--- config.mk ---
export PLATFORM = asap7
export DESIGN_NAME = m_fetch_queue_flat
export DESIGN_NICKNAME = d
export VERILOG_FILES = /design/src/rtl/m_fetch_queue_if.sv /design/src/rtl/m_fetch_queue.sv /design/src/flat_wrapper.sv
export SDC_FILE = /design/constraint.sdc
export NUM_CORES = 1
export LEC_CHECK = 0
export BUFFER_PORTS_ARGS = -buffer_cell BUFx2_ASAP7_75t_R
export CAP_MARGIN = 20
export CORE_MARGIN = 3
export CORE_UTILIZATION = 45
export CORNER = BC
export DETAILED_ROUTE_END_ITERATION = 10
export PLACE_DENSITY = 0.76
export SLEW_MARGIN = 20
export SYNTH_ARGS = -nofsm -noshare
export SYNTH_HDL_FRONTEND = slang
export SYNTH_SLANG_ARGS = --single-unit
export TNS_END_PERCENT = 100
--- constraint.sdc ---
# times in ps, capacitances in fF
create_clock -name clk -period 590 [get_ports clk]
set_input_delay 118 -clock clk [delete_from_list [all_inputs] [get_ports clk]]
set_output_delay 118 -clock clk [all_outputs]
set_load 1 [all_outputs]
--- src/rtl/m_fetch_queue_if.sv ---
// Fetch queue boundary: instruction-memory request/response, decoder output and redirect.
interface m_fetch_queue_if;
  logic        redirect_valid;
  logic [31:0] redirect_pc;
  logic        mem_req_valid;
  logic [31:0] mem_req_addr;
  logic        mem_req_ready;
  logic        mem_rsp_valid;
  logic [31:0] mem_rsp_data;
  logic        mem_rsp_err;
  logic        out_valid;
  logic [31:0] out_instruction;
  logic [31:0] out_pc;
  logic        out_fault;
  logic        out_ready;

  modport master (
    input  redirect_valid, redirect_pc, mem_req_ready,
    input  mem_rsp_valid, mem_rsp_data, mem_rsp_err, out_ready,
    output mem_req_valid, mem_req_addr,
    output out_valid, out_instruction, out_pc, out_fault
  );

  modport slave (
    output redirect_valid, redirect_pc, mem_req_ready,
    output mem_rsp_valid, mem_rsp_data, mem_rsp_err, out_ready,
    input  mem_req_valid, mem_req_addr,
    input  out_valid, out_instruction, out_pc, out_fault
  );
endinterface

--- src/rtl/m_fetch_queue.sv ---
// Instruction fetch/prefetch buffer: sequential word fetches, in-order buffering,
// redirect flush with stale-response dropping, and fault halting.
module m_fetch_queue #(
  parameter int          DEPTH    = 4,
  parameter logic [31:0] RESET_PC = 32'h0000_0000
) (
  input logic             clk,
  input logic             rst_n,
  m_fetch_queue_if.master fq
);
  localparam int PW = $clog2(DEPTH);
  localparam int CW = PW + 1;
  localparam logic [CW:0] DEPTH_W = (CW+1)'(DEPTH);

  typedef enum logic [1:0] {S_START, S_FETCH, S_HALT} state_t;

  state_t        state, state_nxt;
  logic [31:0]   fetch_pc;
  logic [CW-1:0] count, outstanding, drop;
  logic [PW-1:0] q_head, q_tail, pc_rd, pc_wr;

  logic [31:0]   q_data  [DEPTH];
  logic [31:0]   q_pc    [DEPTH];
  logic          q_err   [DEPTH];
  logic [31:0]   pc_fifo [DEPTH];

  logic          redirect, req_fire, rsp_fire, rsp_keep, push, pop;
  logic [CW:0]   credit_used;

  // A redirect during the start cycle has no effect at all.
  assign redirect    = fq.redirect_valid && (state != S_START);
  assign credit_used = {1'b0, count} + {1'b0, outstanding};

  assign fq.mem_req_valid = (state == S_FETCH) && (credit_used < DEPTH_W) && !fq.redirect_valid;
  assign fq.mem_req_addr  = fetch_pc;

  assign req_fire = fq.mem_req_valid && fq.mem_req_ready;
  assign rsp_fire = fq.mem_rsp_valid;
  assign rsp_keep = rsp_fire && (drop == '0);
  assign push     = rsp_keep && !redirect;
  assign pop      = fq.out_valid && fq.out_ready;

  assign fq.out_valid       = (count != '0);
  assign fq.out_fault       = fq.out_valid && q_err[q_head];
  assign fq.out_pc          = fq.out_valid ? q_pc[q_head] : '0;
  assign fq.out_instruction = (fq.out_valid && !q_err[q_head]) ? q_data[q_head] : '0;

  // NOTE: sequential state uses non-blocking assignments so every register samples pre-edge values.
  always_ff @(posedge clk or negedge rst_n) begin
    if (!rst_n) state <= S_START;
    else        state <= state_nxt;
  end

  // NOTE: next-state defaults to the current state first, so no path can infer a latch.
  always_comb begin
    state_nxt = state;
    case (state)
      S_START: state_nxt = S_FETCH;
      S_FETCH: begin
        if (redirect)                      state_nxt = S_FETCH;
        else if (push && fq.mem_rsp_err)   state_nxt = S_HALT;
      end
      S_HALT:  if (redirect) state_nxt = S_FETCH;
      default: state_nxt = S_START;
    endcase
  end

  always_ff @(posedge clk or negedge rst_n) begin
    if (!rst_n) begin
      fetch_pc    <= RESET_PC;
      count       <= '0;
      outstanding <= '0;
      drop        <= '0;
      q_head      <= '0;
      q_tail      <= '0;
      pc_rd       <= '0;
      pc_wr       <= '0;
    end else begin
      outstanding <= outstanding + CW'(req_fire) - CW'(rsp_fire);
      if (redirect) begin
        // Everything still in flight after this edge is stale, including nothing issued now.
        fetch_pc <= fq.redirect_pc & 32'hFFFF_FFFC;
        drop     <= outstanding - CW'(rsp_fire);
        count    <= '0;
        q_head   <= '0;
        q_tail   <= '0;
        pc_rd    <= '0;
        pc_wr    <= '0;
      end else begin
        if (req_fire) begin
          fetch_pc <= fetch_pc + 32'd4;
          pc_wr    <= pc_wr + PW'(1);
        end
        if (rsp_fire && (drop != '0)) drop <= drop - CW'(1);
        if (rsp_keep) pc_rd  <= pc_rd + PW'(1);
        if (push)     q_tail <= q_tail + PW'(1);
        if (pop)      q_head <= q_head + PW'(1);
        count <= count + CW'(push) - CW'(pop);
      end
    end
  end

  // NOTE: storage arrays are not reset; pointers and count alone decide which entries are live.
  always_ff @(posedge clk) begin
    if (req_fire) pc_fifo[pc_wr] <= fetch_pc;
    if (push) begin
      q_data[q_tail] <= fq.mem_rsp_data;
      q_pc[q_tail]   <= pc_fifo[pc_rd];
      q_err[q_tail]  <= fq.mem_rsp_err;
    end
  end

  // Credit accounting must never oversubscribe the queue, and memory must never answer unasked.
  a_credit: assert property (@(posedge clk) disable iff (!rst_n) credit_used <= DEPTH_W);
  a_no_orphan_rsp: assert property (@(posedge clk) disable iff (!rst_n)
                                    !(fq.mem_rsp_valid && (outstanding == '0)));
endmodule

--- src/flat_wrapper.sv ---
// flat-port wrapper written by rule: the top's interface ports become plain ports
module m_fetch_queue_flat 
#(
  parameter int          DEPTH    = 4,
  parameter logic [31:0] RESET_PC = 32'h0000_0000
)
  (clk, rst_n, fq_redirect_valid, fq_redirect_pc, fq_mem_req_ready, fq_mem_rsp_valid, fq_mem_rsp_data, fq_mem_rsp_err, fq_out_ready, fq_mem_req_valid, fq_mem_req_addr, fq_out_valid, fq_out_instruction, fq_out_pc, fq_out_fault);
  m_fetch_queue_if fq_i ();
  input logic clk;
  input logic rst_n;
  input wire logic [$bits(fq_i.redirect_valid)-1:0] fq_redirect_valid;
  input wire logic [$bits(fq_i.redirect_pc)-1:0] fq_redirect_pc;
  input wire logic [$bits(fq_i.mem_req_ready)-1:0] fq_mem_req_ready;
  input wire logic [$bits(fq_i.mem_rsp_valid)-1:0] fq_mem_rsp_valid;
  input wire logic [$bits(fq_i.mem_rsp_data)-1:0] fq_mem_rsp_data;
  input wire logic [$bits(fq_i.mem_rsp_err)-1:0] fq_mem_rsp_err;
  input wire logic [$bits(fq_i.out_ready)-1:0] fq_out_ready;
  output wire logic [$bits(fq_i.mem_req_valid)-1:0] fq_mem_req_valid;
  output wire logic [$bits(fq_i.mem_req_addr)-1:0] fq_mem_req_addr;
  output wire logic [$bits(fq_i.out_valid)-1:0] fq_out_valid;
  output wire logic [$bits(fq_i.out_instruction)-1:0] fq_out_instruction;
  output wire logic [$bits(fq_i.out_pc)-1:0] fq_out_pc;
  output wire logic [$bits(fq_i.out_fault)-1:0] fq_out_fault;
  assign fq_i.redirect_valid = fq_redirect_valid;
  assign fq_i.redirect_pc = fq_redirect_pc;
  assign fq_i.mem_req_ready = fq_mem_req_ready;
  assign fq_i.mem_rsp_valid = fq_mem_rsp_valid;
  assign fq_i.mem_rsp_data = fq_mem_rsp_data;
  assign fq_i.mem_rsp_err = fq_mem_rsp_err;
  assign fq_i.out_ready = fq_out_ready;
  assign fq_mem_req_valid = fq_i.mem_req_valid;
  assign fq_mem_req_addr = fq_i.mem_req_addr;
  assign fq_out_valid = fq_i.out_valid;
  assign fq_out_instruction = fq_i.out_instruction;
  assign fq_out_pc = fq_i.out_pc;
  assign fq_out_fault = fq_i.out_fault;
  m_fetch_queue #(.DEPTH(DEPTH), .RESET_PC(RESET_PC)) u_core (.clk(clk), .rst_n(rst_n), .fq(fq_i));
endmodule
--- asap7_excerpts/config.mk ---
# Excerpt of asap7/config.mk
# The design's config.mk overrides what is set with ?=.
export DONT_USE_CELLS          = *x1p*_ASAP7* *xp*_ASAP7*
export DONT_USE_CELLS          += SDF* ICG*
export PLACE_DENSITY ?= 0.60
export MIN_ROUTING_LAYER       ?= M2
export MIN_CLK_ROUTING_LAYER   ?= M4
export MAX_ROUTING_LAYER       ?= M7
--- asap7_excerpts/tech.lef ---
# Excerpt of asap7/lef/asap7_tech_1x_201209.lef
LAYER M1
  TYPE ROUTING ;
  DIRECTION VERTICAL ;
  PITCH 0.036 ;
  WIDTH 0.018 ;
END M1
LAYER M2
  TYPE ROUTING ;
  DIRECTION HORIZONTAL ;
  WIDTH 0.018 ;
  PITCH 0.045 0.036 ;
END M2
LAYER M3
  TYPE ROUTING ;
  DIRECTION VERTICAL ;
  PITCH 0.036 ;
  WIDTH 0.018 ;
END M3
LAYER M4
  TYPE ROUTING ;
  DIRECTION HORIZONTAL ;
  PITCH 0.048 ;
  WIDTH 0.024 ;
END M4
LAYER M5
  TYPE ROUTING ;
  DIRECTION VERTICAL ;
  PITCH 0.048 ;
  WIDTH 0.024 ;
END M5
LAYER M6
  TYPE ROUTING ;
  DIRECTION HORIZONTAL ;
  PITCH 0.064 ;
  WIDTH 0.032 ;
END M6
LAYER M7
  TYPE ROUTING ;
  DIRECTION VERTICAL ;
  PITCH 0.064 ;
  WIDTH 0.032 ;
  TYPE ROUTING ;
  DIRECTION VERTICAL ;
END M7
# Excerpt of asap7/lef/asap7sc7p5t_28_R_1x_220121a.lef
SITE asap7sc7p5t
  CLASS CORE ;
  SIZE 0.054 BY 0.270 ;
END asap7sc7p5t
--- asap7_excerpts/setRC.tcl ---
# Excerpt of asap7/setRC.tcl
# Resistance in kohm and capacitance in fF, per um of wire. Final timing uses extracted values instead.
set_layer_rc -layer M2 -resistance 4.62311E-02 -capacitance 1.84542E-01
set_layer_rc -layer M3 -resistance 3.63251E-02 -capacitance 1.53955E-01
set_layer_rc -layer M4 -resistance 2.03083E-02 -capacitance 1.89434E-01
set_layer_rc -layer M5 -resistance 1.93005E-02 -capacitance 1.71593E-01
set_layer_rc -layer M6 -resistance 1.18619E-02 -capacitance 1.76146E-01
set_layer_rc -layer M7 -resistance 1.25311E-02 -capacitance 1.47030E-01
set_wire_rc -signal -resistance 3.23151E-02 -capacitance 1.73323E-01
set_wire_rc -clock -resistance 5.13971E-02 -capacitance 1.44549E-01
--- asap7_excerpts/cells.lib ---
/* Parts of the Liberty data used for synthesis and timing (excerpt, values as in the source).
   Cells: for some kinds of gate, the type with the most total area after synthesis of the first
   run. It also covers part of the worst setup path after layout of the first run. Delay tables are
   given for some arcs of that path. Where several tables fit an arc's edges, the slowest sets its
   delay; tables that set no delay on this path are left out. Further tables are examples, with
   their first few index points only. Units and nominal conditions, the same in each file, are given
   once. Other cells, attributes and tables are omitted. */
/* asap7/lib/NLDM/asap7sc7p5t_AO_RVT_FF_nldm_211120.lib.gz */
library (asap7sc7p5t_AO_RVT_FF_nldm_211120) {
  delay_model : table_lookup;
  capacitive_load_unit (1,ff);
  leakage_power_unit : "1pW";
  time_unit : "1ps";
  voltage_unit : "1V";
  input_threshold_pct_fall : 50;
  input_threshold_pct_rise : 50;
  nom_temperature : 0;
  nom_voltage : 0.77;
  output_threshold_pct_fall : 50;
  output_threshold_pct_rise : 50;
  slew_lower_threshold_pct_fall : 10;
  slew_lower_threshold_pct_rise : 10;
  slew_upper_threshold_pct_fall : 90;
  slew_upper_threshold_pct_rise : 90;
  operating_conditions (PVT_0P77V_0C) {
    process : 1;
    temperature : 0;
    voltage : 0.77;
  }
  cell (AO21x1_ASAP7_75t_R) {
    area : 0.08748;
    leakage_power () {
      value : 82.0151;
    }
    pin (Y) {
      direction : output;
      function : "(A1 * A2) + (B)";
    }
    pin (A1) {
      direction : input;
      capacitance : 0.620008;
    }
    pin (A2) {
      direction : input;
      capacitance : 0.634173;
    }
    pin (B) {
      direction : input;
      capacitance : 0.634463;
    }
  }
}
/* asap7/lib/NLDM/asap7sc7p5t_OA_RVT_FF_nldm_211120.lib.gz */
library (asap7sc7p5t_OA_RVT_FF_nldm_211120) {
  lu_table_template (delay_template_7x7_x1) {
    variable_1 : input_net_transition;
    variable_2 : total_output_net_capacitance;
  }
  power_lut_template (power_template_7x7_x1) {
    variable_1 : input_transition_time;
    variable_2 : total_output_net_capacitance;
  }
  cell (OA211x2_ASAP7_75t_R) {
    area : 0.11664;
    pin (Y) {
      direction : output;
      function : "(A1 * B * C) + (A2 * B * C)";
      timing () {
        related_pin : "B";
        timing_sense : positive_unate;
        timing_type : combinational;
        when : "(A1 * !A2 * C)";
        cell_rise (delay_template_7x7_x1) {
          index_1 ("5, 10, 20, 40, 80, 160, 320");
          index_2 ("1.44, 2.88, 5.76, 11.52, 23.04, 46.08, 92.16");
          values ( \
            "19.9853, 22.859, 27.6357, 35.9594, 51.4934, 81.8854, 142.439", \
            "21.0047, 23.8775, 28.6563, 36.9866, 52.5196, 82.9174, 143.468", \
            "23.1398, 26.0131, 30.7879, 39.1017, 54.6335, 85.0333, 145.587", \
            "26.4805, 29.3783, 34.2161, 42.6223, 58.17, 88.5883, 149.136", \
            "31.1731, 34.1676, 39.0616, 47.5133, 63.1819, 93.7542, 154.264", \
            "36.3598, 39.571, 44.6272, 53.0895, 68.7343, 99.3143, 159.993", \
            "40.5788, 44.1709, 49.7275, 58.5501, 74.2858, 104.497, 165.414" \
          );
        }
      }
    }
    pin (A1) {
      direction : input;
      capacitance : 0.541166;
    }
    pin (A2) {
      direction : input;
      capacitance : 0.570419;
    }
    pin (B) {
      direction : input;
      capacitance : 0.437017;
    }
    pin (C) {
      direction : input;
      capacitance : 0.447261;
    }
  }
  cell (OA21x2_ASAP7_75t_R) {
    area : 0.10206;
    leakage_power () {
      value : 118.393;
    }
    pin (Y) {
      direction : output;
      function : "(A1 * B) + (A2 * B)";
      internal_power () {
        related_pin : "B";
        when : "(!A1 * A2)";
        rise_power (power_template_7x7_x1) {
          index_1 ("5, 10, 20");
          index_2 ("1.44, 2.88, 5.76");
          values ( \
            "0.2211, 0.231332, 0.242734", \
            "0.215092, 0.224645, 0.236653", \
            "0.210249, 0.217085, 0.221296" \
          );
        }
      }
    }
    pin (A1) {
      direction : input;
      capacitance : 0.618357;
    }
    pin (A2) {
      direction : input;
      capacitance : 0.64849;
    }
    pin (B) {
      direction : input;
      capacitance : 0.636321;
    }
  }
}
/* asap7/lib/NLDM/asap7sc7p5t_SIMPLE_RVT_FF_nldm_211120.lib.gz */
library (asap7sc7p5t_SIMPLE_RVT_FF_nldm_250407) {
  cell (NAND2x1_ASAP7_75t_R) {
    area : 0.08748;
    cell_leakage_power : 73.0228;
    leakage_power () {
      value : 73.0228;
    }
    pin (Y) {
      direction : output;
      function : "(!A) + (!B)";
    }
    pin (A) {
      direction : input;
      capacitance : 1.07898;
    }
    pin (B) {
      direction : input;
      capacitance : 1.08055;
    }
  }
}
/* asap7/lib/NLDM/asap7sc7p5t_SEQ_RVT_FF_nldm_220123.lib */
library (asap7sc7p5t_SEQ_RVT_FF_nldm_220123) {
  lu_table_template (delay_template_7x7) {
    variable_1 : input_net_transition;
    variable_2 : total_output_net_capacitance;
  }
  power_lut_template (passive_power_template_7x1) {
    variable_1 : input_transition_time;
  }
  cell (DFFASRHQNx1_ASAP7_75t_R) {
    area : 0.37908;
    pin (QN) {
      direction : output;
      function : "IQN";
      timing () {
        related_pin : "CLK";
        timing_sense : non_unate;
        timing_type : rising_edge;
        cell_fall (delay_template_7x7) {
          index_1 ("5, 10, 20, 40, 80, 160, 320");
          index_2 ("0.72, 1.44, 2.88, 5.76, 11.52, 23.04, 46.08");
          values ( \
            "36.5224, 40.4407, 46.7566, 56.3899, 71.9257, 99.6584, 153.253", \
            "38.0546, 41.9779, 48.2945, 57.9249, 73.4601, 101.169, 154.744", \
            "40.8568, 44.7739, 51.0991, 60.73, 76.2625, 103.966, 157.508", \
            "45.0069, 48.9207, 55.2367, 64.8754, 80.4174, 108.155, 161.747", \
            "50.5199, 54.4289, 60.7485, 70.3828, 85.9414, 113.695, 167.257", \
            "57.7569, 61.6462, 67.9493, 77.5765, 93.1119, 120.851, 174.49", \
            "66.8251, 70.6945, 76.9778, 86.5942, 102.135, 129.85, 183.41" \
          );
        }
      }
    }
    pin (CLK) {
      direction : input;
      capacitance : 0.503152;
    }
    pin (D) {
      direction : input;
      capacitance : 0.623429;
    }
    pin (RESETN) {
      direction : input;
      capacitance : 0.802909;
    }
    pin (SETN) {
      direction : input;
      capacitance : 1.16446;
    }
    ff (IQN,IQNN) {
      clear : "!SETN";
      clocked_on : "CLK";
      next_state : "!D";
      preset : "!RESETN";
    }
  }
  cell (DFFHQNx1_ASAP7_75t_R) {
    area : 0.2916;
    leakage_power () {
      value : 150.698;
    }
    pin (QN) {
      direction : output;
      function : "IQN";
    }
    pin (CLK) {
      direction : input;
      capacitance : 0.52201;
      internal_power () {
        when : "(!D * !QN)";
        fall_power (passive_power_template_7x1) {
          index_1 ("5, 10");
          values ( \
            "0.729938, 0.724046" \
          );
        }
      }
    }
    pin (D) {
      direction : input;
      capacitance : 0.62135;
    }
    ff (IQN,IQNN) {
      clocked_on : "CLK";
      next_state : "!D";
    }
  }
}
# [Use of the excerpt's cells after synthesis of the first run]
[synth_cells_by_type] lib_cell="DFFHQNx1" n=372 total_area_um2=108.475
[synth_cells_by_type] lib_cell="OA21x2" n=308 total_area_um2=31.434
[synth_cells_by_type] lib_cell="NAND2x1" n=342 total_area_um2=29.918
[synth_cells_by_type] lib_cell="AO21x1" n=228 total_area_um2=19.945
[synth_cells_by_type] lib_cell="OA211x2" n=160 total_area_um2=18.662
[synth_cells_by_type] lib_cell="DFFASRHQNx1" n=49 total_area_um2=18.575
[synth_cells_by_type] lib_cell="types not in the excerpt (33)" n=816 total_area_um2=63.583
[synth_cells_by_type] lib_cell="all cells" n=2275 total_area_um2=290.594

# [Slew, load and delay along the final worst setup path of the first run]
# With extracted wires. A load is pins plus wire; the timer also models wire resistance, so a delay can differ from the table's value at that load.
[layout_launch] path_kind="flip-flop to output port" launch_clk_at_ps=70.8
[layout_arcs] lib_cell="DFFASRHQNx1" arc="CLK to QN" edge_in_out="rise to fall" input_wire_delay_ps=0.0 input_transition_ps=15.4 fanout=19 load_cap_fF=18.31 cell_delay_ps=89.4 t_out_ps=160.3
[layout_arcs] lib_cell="BUFx6f" arc="A to Y" edge_in_out="fall to fall" input_wire_delay_ps=3.6 input_transition_ps=106.7 fanout=122 load_cap_fF=113.72 cell_delay_ps=43.6 t_out_ps=207.5
[layout_arcs] lib_cell="NAND2x1" arc="A to Y" edge_in_out="fall to rise" input_wire_delay_ps=79.6 input_transition_ps=256.7 fanout=1 load_cap_fF=0.60 cell_delay_ps=40.0 t_out_ps=327.1
[layout_arcs] lib_cell="OA211x2" arc="B to Y" edge_in_out="rise to rise" input_wire_delay_ps=0.1 input_transition_ps=39.2 fanout=1 load_cap_fF=0.85 cell_delay_ps=25.1 t_out_ps=352.3
[layout_arcs] lib_cell="OA21x2" arc="A1 to Y" edge_in_out="rise to rise" input_wire_delay_ps=0.1 input_transition_ps=14.2 fanout=1 load_cap_fF=1.02 cell_delay_ps=17.7 t_out_ps=370.1
[layout_arcs] lib_cell="BUFx2" arc="A to Y" edge_in_out="rise to rise" input_wire_delay_ps=0.1 input_transition_ps=8.9 fanout=1 load_cap_fF=1.69 cell_delay_ps=14.3 t_out_ps=384.5
[layout_path_end] arrival_time_ps=384.9 required_time_ps=472.0 setup_slack_ps=87.1

==> impl_summary.txt, run 1 <==
----------------------------------------------------
[Floorplan]
  Horizontal extent of the die ... about 31 µm
  Area enclosed by the die boundary ... around 990 µm²
  Ports ... 170
  Die Ht ... roughly 31 µm
  Number of placement rows ... 93
  Area inside the core boundary ... 637.3 µm²
  Starting utilization of the core area ... between 40% and 50%

[Clock tree]
  CTS tree ... built
  Clock slew at the register clock pins of the worst setup and hold paths ... between 15 and 20 ps
  Sink Count ... 421
  Post-CTS Hold Fix Bufs ... 0
  Buffer depth of the longest clock path ... 3
  CTS H-tree depth ... 1
  Skew-Pair Late Insertion Delay ... slightly above 70 ps
  Post_cts resized ... 0
  Setup fix buffers added after clock tree synthesis ... 0
  Buffer type at the clock tree root ... BUFx8_ASAP7_75t_R
  Number of clock buffers inserted by TritonCTS ... 22

[Finish]
  Fill cell instance count of the final layout ... between 3000 and 4000
  Share of the core filled with cells ... between 40% and 50%
  Most common cell after layout, fill and taps aside ... DFFHQNx1_ASAP7_75t_R
  Total area of multi-input combinational cells ... roughly 140 µm²
  Total Nets Final ... ~2400
  Syn-to-layout area delta ... 6.723%
  Fraction of final layout cells with drive strength greater than 1 ... a little under two fifths
  Inserted Diodes ... 0
  Area of all sequential standard cells ... 127.1 µm²
  Commonest cells after routing, fill and taps aside ... DFFHQNx1_ASAP7_75t_R (372), NAND2x1_ASAP7_75t_R (342), OA21x2_ASAP7_75t_R (308), INVx1_ASAP7_75t_R (239), AO21x1_ASAP7_75t_R (228)

[Detailed routing]
  Number of design-rule violations left by the first detailed-router iteration ... between 300 and 400
  Routed wire length per instance ... between 2 and 2.5 µm
  Post-DR vias/cell ... roughly 7.5
  Total Routed Length ... 6286 µm
  First-pass iteration count of the detailed router ... 4
  Remaining number of nets flagged by the antenna check after routing ... 0
  DRC ... 0
  Detailed-route via count ... 19608

[Outcome]
  Run status ... finished, final reports clean

[STA]
  Final count of hold timing violations ... 0
  Setup Total Neg Slack ... 0 ps
  Rel. slew slack ... between 15 and 20%
  Setup repair after global routing missed its margin ... no
  Worst-Margin Slew ... 270.6 ps
  Max Clock Freq ... a little under 2000 MHz
  Min cycle time layout ... 502.9 ps
  Final worst path period share ... 85.24%
  Setup Viol. Count Final ... 0
  Clock skew ... roughly 8.6 ps
  Final Slew Violations ... 0

[Synthesis]
  Distinct cell type count after synthesis ... 39
  Mapped cell area ... between 200 and 300 µm²
  Top cells by area, synth ... DFFHQNx1_ASAP7_75t_R (37%), OA21x2_ASAP7_75t_R (11%), NAND2x1_ASAP7_75t_R (10%)
  Flip-flop and latch count after synthesis ... 421
  Post-Synthesis Cells ... roughly 2300
  Primary flip-flop cell chosen by synthesis mapping ... DFFHQNx1_ASAP7_75t_R
  Top cell type by total area after synthesis ... DFFHQNx1_ASAP7_75t_R
  Number of warnings issued by yosys ... 1
  Post-synthesis sequential area ratio ... 43.72%
  Post-synth top area share ... 37.33%
  Syn Area/Cell ... 0.1277 µm²
  Share of flip-flops with an asynchronous set or reset after synthesis ... between 10% and 20%

[Setup path]
  WP data arrival ... ~380 ps
  Worst-case register-to-register setup slack ... 273 ps
  Type of the worst setup path ... reg2out
  Worst EP required ... 472 ps
  Maximum fanout count along the critical path ... ~120
  Type of element capturing the critical path ... output port
  Startpoint Class ... flop
  Cell count of the worst reg-to-reg path ... 6
  Endpoint of the worst register-to-register path ... u_core.q_data[0][31]$_DFFE_PP_
  Start of the worst register-to-register path ... u_core.state[1]$_DFFE_PN0P_

[Global route]
  Maximum number of pins on one net before global-route repair ... ~120
  First-pass GRT wire length ... around 9600 µm
  Final global-route overflow total ... 0
  Global routing usage summed across all routing layers ... under 10%
  Vias in the first global route ... 18011

[Power]
  Maximum resistive drop on vdd ... between 4000 and 5000 µV
  Total power ... approximately 4.5 mW
  Leakage power summed over all cells ... 205.4 nW
  Pwr Density ... around 14000 mW/mm²

[Run]
  Number of violations of the max-capacitance limit ... 0

[Hold path]
  Type of the most critical hold path ... reg2reg
  Hold path startpoint ... u_core.q_data[3][5]$_DFFE_PP_
  Worst Hold Depth ... 2
  Worst hold path endpoint ... u_core.q_data[3][5]$_DFFE_PP_

[Placement]
  Half-perimeter wire length of the detailed placement result ... 4158 µm
  Input/output buffers ... between 150 and 200
  GP Congestion ... about 0.55

----------------------------------------------------
## area by class of cell
type / count / share of cell area [%]
clock buffers: 33 / 2.797
clock inverters: 7 / 0.1786
inverters: 239 / 3.371
multi-input cells: 1431 / 44.94
flip-flops and latches: 421 / 40.97
well taps: 233 / 2.191
tie cells: 53 / 0.7475
repair buffers: 187 / 4.809
## report_power, final
part | leakage (nW) | internal [mW] | switching, mW
Sequential | 60.5 | 1.57 | 0.226
Combinational | 136 | 1.01 | 0.851
Clock | 8.93 | 0.416 | 0.379
## how the worst max path moves through the flow
stage | from | to | slack, ps | cells after the start
after CTS | u_core.q_head[0]$_DFFE_PN0P_ | fq_out_instruction[30] | 111 | 5
after floorplan | fq_redirect_valid | u_core.count[2]$_DFF_PN0_ | 270 | 9
after detailed placement | u_core.q_head[0]$_DFFE_PN0P_ | fq_out_instruction[30] | 188 | 5
after global placement | u_core.q_head[0]$_DFFE_PN0P_ | fq_out_instruction[30] | 190 | 5
final | u_core.q_head[0]$_DFFE_PN0P_ | fq_out_pc[17] | 87 | 5
after global routing | u_core.q_head[0]$_DFFE_PN0P_ | fq_out_pc[15] | 90 | 5
## cell families (layout without fill, tap and decap cells)
logic type               Yosys count  in the layout  share of synthesized area (%)
AO/OA/AOI/OAI                    731            731                          25.71
AND/OR/NAND/NOR                  678            678                          20.93
buffers and inverters            421            466                          8.364
flip-flops                       421            421                          43.72
XOR/XNOR                          20             20                          1.104
adder cells (fa/ha/maj)            2              2                         0.1405
other                              2             53                        0.03010
## per-layer routing
| metal | global-route usage, % | up-vias | wire (µm) |
|---|---|---|---|
| M7 | 0 | - | 0 |
| M2 | 16.46 | 10783 | 2372 |
| M6 | 0 | 0 | 0 |
| M1 | - | 7573 | - |
| M4 | 2.061 | 167 | 647 |
| M3 | 15.02 | 1081 | 3023 |
| M5 | 1.843 | 4 | 242 |
## worst max-delay path, cell delays in order (launching register included)
cell                     delay (ps)
DFFASRHQNx1_ASAP7_75t_R          89
BUFx6f_ASAP7_75t_R               44
NAND2x1_ASAP7_75t_R              40
OA211x2_ASAP7_75t_R              25
OA21x2_ASAP7_75t_R               18
BUFx2_ASAP7_75t_R                14
## flip-flops by register name, indices dropped and copies added, names as in the netlist
signal,cells
u_core.fq.mem_req_addr,30
u_core.drop,3
u_core.q_pc,120
u_core.pc_wr,2
u_core.state,2
u_core.q_err,4
u_core.pc_fifo,120
u_core.count,3
u_core.outstanding,3
u_core.q_tail,2
u_core.q_head,2
u_core.pc_rd,2
u_core.q_data,128
## synth_stat cells (2+ instances only)
library cell,instances
DFFHQNx1_ASAP7_75t_R,372
NAND2x1_ASAP7_75t_R,342
OA21x2_ASAP7_75t_R,308
INVx1_ASAP7_75t_R,239
AO21x1_ASAP7_75t_R,228
BUFx2_ASAP7_75t_R,166
OA211x2_ASAP7_75t_R,160
NOR2x1_ASAP7_75t_R,108
AND2x2_ASAP7_75t_R,86
OR2x2_ASAP7_75t_R,63
DFFASRHQNx1_ASAP7_75t_R,49
OR3x1_ASAP7_75t_R,21
OR4x1_ASAP7_75t_R,18
XNOR2x2_ASAP7_75t_R,18
AND3x1_ASAP7_75t_R,12
AND4x1_ASAP7_75t_R,12
AO32x1_ASAP7_75t_R,10
BUFx3_ASAP7_75t_R,10
AO221x1_ASAP7_75t_R,7
BUFx6f_ASAP7_75t_R,6
OAI21x1_ASAP7_75t_R,6
AOI21x1_ASAP7_75t_R,5
AND5x1_ASAP7_75t_R,4
NAND3x1_ASAP7_75t_R,3
OR5x1_ASAP7_75t_R,3
AO211x2_ASAP7_75t_R,2
AO22x1_ASAP7_75t_R,2
FAx1_ASAP7_75t_R,2
NOR2x2_ASAP7_75t_R,2
XOR2x2_ASAP7_75t_R,2
## per-stage QoR
stage,hold WS (ps),instances,area [µm²],setup WS (ps)
2_1_floorplan,43.36,2326,292.8,269.6
3_3_place_gp,44.19,2562,300.3,190.1
3_5_place_dp,44.22,2562,300.3,188.0
4_1_cts,44.84,2602,309.5,111.1
5_1_grt,45.33,2604,310.1,89.51
6_report,44.56,2604,310.1,87.08
Power figures use the tool's default switching activity.
==> run 2: changes to the inputs <==
==> constraint.sdc (replaced) <==
# times in ps, capacitances in fF
create_clock -name clk -period 590 [get_ports clk]
set_input_delay 59 -clock clk [delete_from_list [all_inputs] [get_ports clk]]
set_output_delay 59 -clock clk [all_outputs]
set_load 1 [all_outputs]
==> impl_summary.txt, run 2 (same netlist as run 1, synthesis figures left out) <==
----------------------------------------------------
[Finish]
  Largest registers ranked by flip-flop count ... u_core.q_data x128, u_core.pc_fifo x120, u_core.q_pc x120
  Inserted Diodes ... 0
  Share of the core filled with cells ... 49.09%
  Fill cell instance count of the final layout ... about 3100
  Total Nets Final ... 2452
  Most common cell after layout, fill and taps aside ... DFFHQNx1_ASAP7_75t_R
  Fraction of final layout cells with drive strength greater than 1 ... between 30% and 40%
  Register with the most flip-flops ... u_core.q_data
  Commonest cells after routing, fill and taps aside ... DFFHQNx1_ASAP7_75t_R (372), NAND2x1_ASAP7_75t_R (342), OA21x2_ASAP7_75t_R (308), INVx1_ASAP7_75t_R (239), AO21x1_ASAP7_75t_R (228)
  Syn-to-layout area delta ... 7.651%
  Max reg flops ... 128

[STA]
  Setup Total Neg Slack ... 0 ps
  Setup repair after global routing missed its margin ... no
  Min cycle time layout ... 417.2 ps
  Setup Viol. Count Final ... 0
  Final worst path period share ... roughly 71%
  Final count of hold timing violations ... 0
  Clock skew ... slightly above 9 ps
  Worst-Margin Slew ... approximately 260 ps
  Max Clock Freq ... about 2400 MHz
  Final Slew Violations ... 0
  Rel. slew slack ... 19.67%
  Setup WS post-layout ... around 170 ps

[Detailed routing]
  Detailed-route via count ... ~20000
  DRC ... 0
  First-pass iteration count of the detailed router ... 4
  M4 wire len ... 620 µm
  Routed wire length per instance ... between 2 and 2.5 µm
  Post-DR vias/cell ... 7.480
  Remaining number of nets flagged by the antenna check after routing ... 0
  M2 Routed Length ... 2383 µm
  Total Routed Length ... approximately 6300 µm
  M3 wire length ... just over 3000 µm
  Number of design-rule violations left by the first detailed-router iteration ... approximately 400

[Power]
  Maximum resistive drop on vdd ... roughly 5700 µV
  Net switching power ... approximately 1.5 mW
  Combinational cell fraction of total power ... a little over two fifths
  Clock network fraction of total power ... about a fifth
  Internal cell power ... 3.050 mW
  Leakage power summed over all cells ... between 200 and 250 nW
  Switching part of the total power ... approximately 32%
  Pwr Density ... approximately 14000 mW/mm²
  Share of total power in sequential cells ... 39.6%

[Placement]
  GP Congestion ... roughly 0.55
  Input/output buffers ... approximately 160
  Setup WS pre-CTS ... between 200 and 250 ps
  Half-perimeter wire length of the detailed placement result ... between 4000 and 5000 µm

[Clock tree]
  Buffer depth of the longest clock path ... 3
  Post-CTS Hold Fix Bufs ... 24
  Clock slew at the register clock pins of the worst setup and hold paths ... around 17 ps
  CTS H-tree depth ... 1
  Sink Count ... approximately 420
  Buffer type at the clock tree root ... BUFx8_ASAP7_75t_R
  CTS tree ... built
  Setup fix buffers added after clock tree synthesis ... 0
  Post_cts resized ... 0
  Skew-Pair Late Insertion Delay ... about 72 ps
  Number of clock buffers inserted by TritonCTS ... 22

[Global route]
  Final global-route overflow total ... 0
  Vias in the first global route ... 18043
  Global routing usage summed across all routing layers ... between 7 and 8%
  Maximum number of pins on one net before global-route repair ... 147
  First-pass GRT wire length ... between 9000 and 10000 µm

[Setup path]
  Worst EP required ... about 530 ps
  Type of element capturing the critical path ... output port
  WP data arrival ... about 360 ps
  Type of the worst setup path ... reg2out
  Startpoint Class ... flop
  Maximum fanout count along the critical path ... 108

[Floorplan]
  Die Ht ... around 31 µm
  Starting utilization of the core area ... between 40% and 50%
  Number of placement rows ... 93
  Area inside the core boundary ... 637.3 µm²
  Horizontal extent of the die ... roughly 31 µm
  Area enclosed by the die boundary ... a little under 0.001 mm²
  Ports ... 170

[Outcome]
  Run status ... finished, final reports clean

[Run]
  Number of violations of the max-capacitance limit ... 0

[Hold path]
  Type of the most critical hold path ... in2reg

----------------------------------------------------
run 2: cell count changes in the layout (fill, tap and decap cells not counted), sizes merged:
cell,delta
BUF,+24
run 2: worst max-delay path: stages, from the launching register on:
cell	delay (ps)
DFFASRHQNx1_ASAP7_75t_R	48
BUFx6f_ASAP7_75t_R	25
NOR2x1_ASAP7_75t_R	18
AO21x1_ASAP7_75t_R	20
AO21x1_ASAP7_75t_R	19
NOR2x1_ASAP7_75t_R	85
OA21x2_ASAP7_75t_R	31
BUFx2_ASAP7_75t_R	15
run 2: cell type report:
| type | count | area (µm²) | area share, % |
|---|---|---|---|
| inverters | 239 | 10.45 | 3.342 |
| flip-flops and latches | 421 | 127.1 | 40.61 |
| clock buffers | 33 | 9.390 | 3.001 |
| clock inverters | 7 | 0.5832 | 0.1864 |
| repair buffers | 211 | 16.87 | 5.392 |
| well taps | 233 | 6.794 | 2.172 |
| tie cells | 53 | 2.318 | 0.7411 |
| multi-input cells | 1431 | 139.4 | 44.55 |
run 2: path summary, 6_finish.rpt:
kind,start,to,slack (ps),cells after the start
worst max-delay path,u_core.q_head[0]$_DFFE_PN0P_,fq_out_instruction[11],173,7
worst min-delay path,fq_mem_rsp_data[3],u_core.q_data[2][3]$_DFFE_PP_,3,2
worst max register to register,u_core.state[1]$_DFFE_PN0P_,u_core.pc_fifo[1][3]$_DFFE_PP_,213,5
worst min register to register,u_core.q_data[1][1]$_DFFE_PP_,u_core.q_data[1][1]$_DFFE_PP_,45,2
max in group asynchronous,rst_n,u_core.fq.mem_req_addr[3]$_DFFE_PN0P_,528,1
min in group asynchronous,rst_n,u_core.outstanding[0]$_DFF_PN0_,20,1
run 2: power groups by stage:
stage / clock, mW / combinational (mW) / sequential, mW
after floorplan: 0 / 1.53 / 1.78
after global placement: 0 / 1.85 / 1.82
after detailed placement: 0 / 1.88 / 1.82
after CTS: 0.847 / 1.89 / 1.79
after global routing: 0.876 / 1.98 / 1.80
final: 0.842 / 1.89 / 1.78
run 2: layer usage:
metal	part of all wire, %	vias up	global-route usage, %
M1	-	7621	-
M2	38	10859	16.78
M3	48	1018	14.96
M4	9.9	151	1.769
M5	3.6	6	1.729
M6	0	2	0
M7	0	-	0
run 2: per-stage QoR:
stage,cell area [µm²],cells,hold slack (ps),power [mW]
global route,312.8,2628,0.009062,4.660
floorplan,292.8,2326,42.10,3.311
detailed placement,300.1,2559,44.24,3.706
CTS,311.8,2623,0.08284,4.527
finish,312.8,2628,2.655,4.513
global placement,299.7,2557,44.19,3.677
==> run 3: changes to the inputs <==
PLACE_DENSITY = 0.78   (was 0.76)
clock period = 350 ps   (was 590 ps; I/O delays follow)
==> impl_summary.txt, run 3 (same netlist as run 1, synthesis figures left out) <==
----------------------------------------------------
[Finish]
  Largest registers ranked by flip-flop count ... u_core.q_data x128, u_core.pc_fifo x120, u_core.q_pc x120
  Inserted Diodes ... 0
  Most common cell after layout, fill and taps aside ... DFFHQNx1_ASAP7_75t_R
  Max reg flops ... roughly 130
  Syn-to-layout area delta ... 12.59%
  Commonest cells after routing, fill and taps aside ... DFFHQNx1_ASAP7_75t_R (372), BUFx2_ASAP7_75t_R (368), NAND2x1_ASAP7_75t_R (341), OA21x2_ASAP7_75t_R (308), INVx1_ASAP7_75t_R (239)
  Total Nets Final ... 2646
  Fraction of final layout cells with drive strength greater than 1 ... 42.41%
  Register with the most flip-flops ... u_core.q_data
  Final cell count without fillers ... about 2800

[Outcome]
  Run status ... finished with violations
  Violations in the final reports ... negative setup slack

[STA]
  Setup WS post-layout ... -27.71 ps
  Clock skew ... between 8 and 9 ps
  Final Slew Violations ... 0
  Worst-Margin Slew ... between 200 and 300 ps
  Rel. slew slack ... 10.51%
  Final count of hold timing violations ... 0
  Minimum hold slack ... just over 5 ps
  Max Clock Freq ... between 2000 and 3000 MHz
  Setup Viol. Count Final ... 13
  Setup Total Neg Slack ... -297.5 ps
  Final worst path period share ... 107.9%
  Min cycle time layout ... 377.7 ps

[Setup path]
  WP data arrival ... 343 ps
  Crit path max-delay cell type ... DFFASRHQNx1_ASAP7_75t_R
  Worst-case register-to-register setup slack ... 56 ps
  Critical path cell sequence ... BUFx6f, NAND2x1, OA211x2, OA21x2, BUFx2
  Delay of the slowest cell on the worst path ... about 54 ps
  Endpoint of the worst register-to-register path ... u_core.fq.mem_req_addr[11]$_DFFE_PN0P_
  Worst EP required ... 315 ps
  Type of element capturing the critical path ... output port
  Type of the worst setup path ... reg2out
  Start of the worst register-to-register path ... u_core.state[1]$_DFFE_PN0P_
  Maximum fanout count along the critical path ... roughly 110
  Startpoint Class ... flop
  Cell count of the worst reg-to-reg path ... 6
  Critical path startpoint ... u_core.q_head[0]$_DFFE_PN0P_

[Placement]
  Placed cell count ... about 2600
  Input/output buffers ... 163
  Setup WS pre-CTS ... ~80 ps
  Half-perimeter wire length of the detailed placement result ... 4226 µm
  GP Congestion ... 0.5455

[Power]
  Switching part of the total power ... between 30% and 40%
  Total power ... around 7.7 mW
  Share of total power in sequential cells ... between 30% and 40%
  Clock network fraction of total power ... 18.4%
  Pwr Density ... about 23000 mW/mm²
  Internal cell power ... roughly 5.1 mW
  Leakage power summed over all cells ... ~220 nW
  Net switching power ... between 2 and 3 mW
  Maximum resistive drop on vdd ... 9071 µV
  Combinational cell fraction of total power ... between 40% and 50%

[Detailed routing]
  Post-DR vias/cell ... between 7 and 8
  M3 wire length ... 3174 µm
  Total Routed Length ... around 6500 µm
  M2 Routed Length ... around 2400 µm
  Routed wire length per instance ... 2.298 µm
  M4 wire len ... 633 µm
  Remaining number of nets flagged by the antenna check after routing ... 0
  DRC ... 0
  Detailed-route via count ... roughly 21000
  First-pass iteration count of the detailed router ... 4
  Number of design-rule violations left by the first detailed-router iteration ... 436

[Floorplan]
  Die Ht ... between 30 and 40 µm
  Starting utilization of the core area ... a little under half
  Area inside the core boundary ... 637.3 µm²
  Number of placement rows ... 93
  Horizontal extent of the die ... 31.41 µm
  Ports ... 170
  Area enclosed by the die boundary ... just under 0.001 mm²

[Global route]
  Maximum number of pins on one net before global-route repair ... 143
  Vias in the first global route ... approximately 19000
  First-pass GRT wire length ... ~10000 µm
  Final global-route overflow total ... 0
  Global routing usage summed across all routing layers ... approximately 7.5%

[Hold path]
  Worst Hold Depth ... 6
  Hold path startpoint ... fq_redirect_pc[21]
  Worst hold path endpoint ... u_core.fq.mem_req_addr[21]$_DFFE_PN0P_
  Type of the most critical hold path ... in2reg

[Clock tree]
  Buffer depth of the longest clock path ... 3
  Skew-Pair Late Insertion Delay ... 76 ps
  Clock slew at the register clock pins of the worst setup and hold paths ... 17 ps
  Buffer type at the clock tree root ... BUFx8_ASAP7_75t_R
  Number of clock buffers inserted by TritonCTS ... 23
  CTS H-tree depth ... 1
  Sink Count ... around 420
  CTS tree ... built

[Run]
  Number of violations of the max-capacitance limit ... 0

----------------------------------------------------
[run 3: worst max-delay path by stage]
stage / endpoint / slack (ps) / depth (start not counted)
6_report: fq_out_pc[15] / -28 / 5
5_1_grt: fq_out_pc[11] / -10 / 5
4_1_cts: fq_out_instruction[14] / 10 / 5
3_5_place_dp: u_core.count[2]$_DFF_PN0_ / 79 / 8
3_3_place_gp: u_core.count[2]$_DFF_PN0_ / 84 / 8
2_1_floorplan: u_core.outstanding[2]$_DFF_PN0_ / 90 / 10
[run 3: timing repair]
action                                  4_1_cts  5_1_grt
setup buffers                                 0        1
hold buffers                                203        1
resized for setup                             0        3
endpoints found under the setup margin        0       43
hold endpoints to repair                    201        1
[run 3: worst max-delay path, delay by kind of cell (launching register included)]
kind / cells / cell delay, ps
simple gates: 1 / 41
compound gates: 2 / 42
buf+inv: 2 / 48
flops: 1 / 54
[run 3: power groups by stage]
stage	combinational (mW)	clock [mW]	sequential (mW)
finish	3.26	1.41	3.01
detailed placement	3.15	0	3.07
global placement	3.11	0	3.06
floorplan	2.57	0	3.01
global route	3.43	1.47	3.03
CTS	3.26	1.42	3.01
[run 3: area by class of cell]
cell class / instances / area [µm²]
Sequential cell: 421 / 127.1
Fill cell: 2980 / 310.1
Timing Repair Buffer: 404 / 30.92
Multi-Input combinational cell: 1431 / 139.4
Inverter: 239 / 10.45
Tap cell: 233 / 6.794
Clock buffer: 31 / 8.661
Tie cell: 53 / 2.318
Clock inverter: 10 / 1.560
[run 3: routing by layer]
metal,up-vias,part of all wire [%],GRT usage [%]
M1,8009,-,-
M7,-,0,0
M6,0,0,0
M4,171,9.8,1.592
M3,1253,49,15.66
M2,11253,37,17.03
M5,2,4.3,2.187
[run 3: per-stage QoR]
stage / area, µm² / utilization, %
floorplan: 292.8 / -
global placement: 301.8 / 47.36
detailed placement: 301.8 / 47.36
CTS: 326.9 / 51.29
global route: 327.2 / 51.34
finish: 327.2 / 51.34
